<file path="src/rtl/ex_div_unit.sv">
// Iterative RV32M divider for the EX stage: restoring radix-2, one quotient bit per cycle.
// Handles DIV/DIVU/REM/REMU, divide-by-zero and signed overflow, with FLUSH and BUSY stall.
module ex_div_unit #(
    parameter int XLEN = 32,
    parameter int ITER = 32
) (
    input  logic            CLK,
    input  logic            RESET,
    input  logic            START,
    input  logic [1:0]      DIV_OP,
    input  logic [XLEN-1:0] DIVIDEND,
    input  logic [XLEN-1:0] DIVISOR,
    input  logic [4:0]      DEST_REG,
    input  logic            FLUSH,
    output logic            BUSY,
    output logic            DONE,
    output logic [XLEN-1:0] RESULT,
    output logic [4:0]      OUT_DEST_REG
);

    localparam int CW = $clog2(ITER);
    localparam logic [XLEN-1:0] MIN_NEG = {1'b1, {(XLEN-1){1'b0}}};

    typedef enum logic [1:0] {S_IDLE, S_CALC, S_FIX, S_DONE} state_t;

    state_t          state_q, state_d;
    logic            is_rem_q, is_rem_d;
    logic [4:0]      dest_q, dest_d;
    logic [4:0]      out_dest_q, out_dest_d;
    logic            neg_quot_q, neg_quot_d;
    logic            neg_rem_q, neg_rem_d;
    logic [XLEN-1:0] divisor_q, divisor_d;
    logic [XLEN-1:0] quot_q, quot_d;
    logic [XLEN-1:0] rem_q, rem_d;
    logic [XLEN-1:0] result_q, result_d;
    logic [CW-1:0]   cnt_q, cnt_d;
    logic            busy_q, busy_d;
    logic            done_q, done_d;

    logic [XLEN:0]   trial;
    logic            signed_op, a_neg, b_neg;
    logic [XLEN-1:0] a_mag, b_mag, quot_fix, rem_fix;

    always_comb begin
        state_d    = state_q;
        is_rem_d   = is_rem_q;
        dest_d     = dest_q;
        out_dest_d = out_dest_q;
        neg_quot_d = neg_quot_q;
        neg_rem_d  = neg_rem_q;
        divisor_d  = divisor_q;
        quot_d     = quot_q;
        rem_d      = rem_q;
        result_d   = result_q;
        cnt_d      = cnt_q;

        signed_op = ~DIV_OP[0];
        a_neg     = signed_op & DIVIDEND[XLEN-1];
        b_neg     = signed_op & DIVISOR[XLEN-1];
        // Negating 0x80000000 yields 0x80000000, which read unsigned is the correct magnitude 2^31.
        a_mag     = a_neg ? -DIVIDEND : DIVIDEND;
        b_mag     = b_neg ? -DIVISOR : DIVISOR;

        // Remainder stays below the divisor, so bit XLEN of the 33-bit difference is a valid sign.
        trial     = {rem_q, quot_q[XLEN-1]} - {1'b0, divisor_q};
        quot_fix  = neg_quot_q ? -quot_q : quot_q;
        rem_fix   = neg_rem_q ? -rem_q : rem_q;

        case (state_q)
            S_IDLE: begin
                if (START && !FLUSH) begin
                    is_rem_d   = DIV_OP[1];
                    dest_d     = DEST_REG;
                    neg_quot_d = a_neg ^ b_neg;
                    neg_rem_d  = a_neg;
                    divisor_d  = b_mag;
                    quot_d     = a_mag;
                    rem_d      = '0;
                    cnt_d      = CW'(ITER - 1);
                    if (DIVISOR == '0) begin
                        result_d   = DIV_OP[1] ? DIVIDEND : '1;
                        out_dest_d = DEST_REG;
                        state_d    = S_DONE;
                    end else if (signed_op && DIVIDEND == MIN_NEG && DIVISOR == '1) begin
                        result_d   = DIV_OP[1] ? '0 : MIN_NEG;
                        out_dest_d = DEST_REG;
                        state_d    = S_DONE;
                    end else begin
                        state_d = S_CALC;
                    end
                end
            end
            S_CALC: begin
                if (FLUSH) begin
                    state_d = S_IDLE;
                end else begin
                    rem_d  = trial[XLEN] ? {rem_q[XLEN-2:0], quot_q[XLEN-1]} : trial[XLEN-1:0];
                    quot_d = {quot_q[XLEN-2:0], ~trial[XLEN]};
                    cnt_d  = cnt_q - CW'(1);
                    if (cnt_q == '0) begin
                        state_d = S_FIX;
                    end
                end
            end
            S_FIX: begin
                if (FLUSH) begin
                    state_d = S_IDLE;
                end else begin
                    result_d   = is_rem_q ? rem_fix : quot_fix;
                    out_dest_d = dest_q;
                    state_d    = S_DONE;
                end
            end
            default: begin
                state_d = S_IDLE;
            end
        endcase

        busy_d = (state_d == S_CALC) || (state_d == S_FIX);
        done_d = (state_d == S_DONE);
    end

    always_ff @(posedge CLK or negedge RESET) begin
        if (!RESET) begin
            state_q    <= S_IDLE;
            is_rem_q   <= 1'b0;
            dest_q     <= '0;
            out_dest_q <= '0;
            neg_quot_q <= 1'b0;
            neg_rem_q  <= 1'b0;
            divisor_q  <= '0;
            quot_q     <= '0;
            rem_q      <= '0;
            result_q   <= '0;
            cnt_q      <= '0;
            busy_q     <= 1'b0;
            done_q     <= 1'b0;
        end else begin
            state_q    <= state_d;
            is_rem_q   <= is_rem_d;
            dest_q     <= dest_d;
            out_dest_q <= out_dest_d;
            neg_quot_q <= neg_quot_d;
            neg_rem_q  <= neg_rem_d;
            divisor_q  <= divisor_d;
            quot_q     <= quot_d;
            rem_q      <= rem_d;
            result_q   <= result_d;
            cnt_q      <= cnt_d;
            busy_q     <= busy_d;
            done_q     <= done_d;
        end
    end

    assign BUSY         = busy_q;
    assign DONE         = done_q;
    assign RESULT       = result_q;
    assign OUT_DEST_REG = out_dest_q;

endmodule

</file>
<file path="config.mk">
export PLATFORM = ihp-sg13g2
export DESIGN_NAME = ex_div_unit
export DESIGN_NICKNAME = d
export VERILOG_FILES = /design/src/rtl/ex_div_unit.sv
export SDC_FILE = /design/constraint.sdc
export NUM_CORES = 1
export LEC_CHECK = 0
export ABC_AREA = 1
export BUFFER_PORTS_ARGS = -buffer_cell sg13g2_buf_2
export CAP_MARGIN = 15
export CORE_ASPECT_RATIO = 0.75
export CORE_UTILIZATION = 61
export DETAILED_ROUTE_END_ITERATION = 8
export GPL_TIMING_DRIVEN = 0
export PLACE_DENSITY = 0.86
export SLEW_MARGIN = 20
export SYNTH_ARGS = -nofsm -noshare
export SYNTH_HDL_FRONTEND = slang
export SYNTH_SLANG_ARGS = --single-unit
</file>
<file path="constraint.sdc">
create_clock -name CLK -period 4.61 [get_ports CLK]
set_input_delay 0.922 -clock CLK [delete_from_list [all_inputs] [get_ports CLK]]
set_output_delay 0.922 -clock CLK [all_outputs]
set_load 0.02 [all_outputs]
</file>
==> reports/metrics.yaml <==
grt:
  grt_pass1_vias: 12104
  grt_max_degree: 17
  grt_pass1_wl_um: 84430
  grt_use_total: 0.1538
  antenna_found_initial: 0
  grt_overflow: 0
routing:
  wl_per_cell_um: 29.50
  vias: 12871
  drcViolationCount: 0
  routed_wirelength_um: 57360
  avgViaCountPerCell: 6.621
  ant_nets: 0
  drt_iter0_drc: 1137
  drt-pass1-iter-count: 5
worst_setup_path:
  max_stage_delay_ns: 0.23
  critPathMaxFanout: 7
  crit_required_ns: 4.85
  worstSetupStartpointType: "input port"
  worst_ep_arrival_time_ns: 4.79
  critical_path_class: "input port to flop"
  cpMostUsedCell: "nor2_2"
  crit_path_top_delay_cell: "nand3_1"
  crit_path_end_kind: "flop"
finish:
  drive_gt1_frac: 0.1600
  multi_input_area_um2: 11370
  areaGrowthSynthToFinish_pct: 18.14
  antenna_cells: 0
  n_fill_cell: 1498
  seqCellArea_um2: 7348
  final_cell_mix: "nand2_1 (312), o21ai_1 (192), buf_1 (191)"
  nets: 2011
  final_common_cell: "nand2_1"
place:
  hpwl_um: 45280
  place.gp.congestion: 0.5288
  numPortBuffers: 113
  place_ws_ns: -0.3247
clock_network:
  root_buffer: "buf_8"
  path_clk_slew_ns: 0.02
  clk_path_buf_depth: 3
  cts_tree: "done"
  clock_latency_ns: 0.38
  htree_levels: 5
  cts_buffers: 49
  cts_sinks: 150
sta:
  final.setup_skew_ns: 0.008715
  setup_ws_ns: 0.06077
  worst_pin_slew_ns: 0.3677
  hold_viol: 0
  finalCritPeriodShare: 0.9868
  setup_viol: 0
  slew_viol_final: 0
  slew_headroom: 0.8534
  fin_crit_ns: 4.549
  drv_fanout: 1
  max_freq_mhz: 219.8
  hold_slack_ns: 0.2863
  fin_setup_tns_ns: 0
  rsz0062_at_grt: "true"
synth:
  ys_top_cells_by_area: "dfrbpq_1 (36%), nand2_1 (11%), o21ai_1 (8.5%), nand3_1 (6.8%), a21oi_1 (5.6%)"
  ys_warn_count: 1
  netlist_area_um2: 20610
  yosysSeqAreaShare: 0.3565
  yosysTopAreaCellShare: 0.3565
  synth_cell_types: 34
  synth_top_area_cell: "dfrbpq_1"
  syn_inst: 1642
  ys_seq_elements: 150
  syn_nets: 1717
  syn_area_per_cell_um2: 12.55
pwr:
  p_total_mw: 5.295
  vdd_drop_max_mv: 7.576
  p_leak_nw: 693.5
  p_per_area_nw_per_um2: 217.5
status:
  violations: "max-fanout violations"
  status: "finished, violations left"
die:
  ios: 114
  num_tap_cells: 0
  floorplan.initialDensity: 0.6283
  die-area_um2: 48010
  core_um2: 32810
  die_x_um: 247.3
  fp-row-count: 41
  die_h_um: 194.2
job:
  drv_cap: 0
min_path:
  min_path_type: "flop to flop"
what timing repair did:
action | in CTS | in global routing
endpoints found under the setup margin | 0 | 33
setup buffers | 0 | 27
hold buffers | 0 | 0
resized for setup | 0 | 31
layout make-up:
class                           instances  share of cell area
Clock buffer                           49             0.06177
Buffer                                 93             0.03763
Inverter                              169             0.04202
Sequential cell                       150              0.3018
Timing Repair Buffer                  243             0.08770
Multi-Input combinational cell       1230              0.4669
Clock inverter                         10            0.002235
stage by stage:
step                instance area (um2)    util  cells
CTS                               23940  0.7298   1917
global placement                  21640  0.6595   1755
floorplan                         20610       -   1642
detailed placement                22380  0.6823   1858
finish                            24350  0.7423   1944
global route                      24350  0.7423   1944
layer usage:
metal	up-vias	track usage	wire [um]
Metal1	6131	-	-
Metal2	5839	0.3502	24960
Metal3	849	0.2639	26620
Metal4	52	0.01070	5234
Metal5	-	0.001077	540
cells in the mapped netlist (all sizes together):
cell type / n
nand2: 325
o21ai: 192
nor2: 178
inv: 169
nand3: 155
dfrbpq: 150
a21oi: 132
buf: 93
nand3b: 51
xnor2: 45
nand2b: 38
nand4: 28
xor2: 17
mux2: 15
a22oi: 13
nor2b: 13
nor3: 13
a21o: 8
nor4: 3
and2: 2
a221oi: 1
or2: 1
cells by family (layout without fill, tap and decap cells):
family,after synthesis,in the layout,synth area share
buf+inv,262,564,0.09226
simple gates,807,807,0.3381
compound gates,346,346,0.1561
flops,150,150,0.3565
xor+xnor,62,62,0.04366
mux,15,15,0.01329
state kept, by name, indices dropped and copies added, names as in the netlist:
signal,cells
state_q,2
dest_q,5
OUT_DEST_REG,5
neg_quot_q,1
BUSY,1
neg_rem_q,1
RESULT,32
is_rem_q,1
divisor_q,32
rem_q,32
cnt_q,5
DONE,1
quot_q,32
power breakdown:
| group | switching, mW | internal [mW] | total [mW] |
|---|---|---|---|
| logic | 1.02 | 0.560 | 1.58 |
| clock network | 0.496 | 1.04 | 1.53 |
| registers | 0.124 | 2.06 | 2.19 |
| total | 1.64 | 3.66 | 5.30 |
critical path, delay by kind of cell:
family	cells	cell delay [ns]
compound gates	1	0.10
buf+inv	18	0.92
simple gates	31	2.82
final timing paths:
path	slack, ns	depth (start not counted)	from	to
setup / recovery	0.06	50	DIVIDEND[0]	RESULT[17]$_DFFE_PN0P_
hold / removal	0.29	2	RESULT[19]$_DFFE_PN0P_	RESULT[19]$_DFFE_PN0P_
setup reg to reg	0.79	42	quot_q[31]$_DFFE_PN0P_	rem_q[2]$_DFFE_PN0P_
hold reg to reg	0.29	2	RESULT[19]$_DFFE_PN0P_	RESULT[19]$_DFFE_PN0P_
max in group asynchronous	2.82	5	RESET	RESULT[17]$_DFFE_PN0P_
min in group asynchronous	1.13	3	RESET	rem_q[3]$_DFFE_PN0P_
No activity file was read; power rests on OpenSTA's default activity.
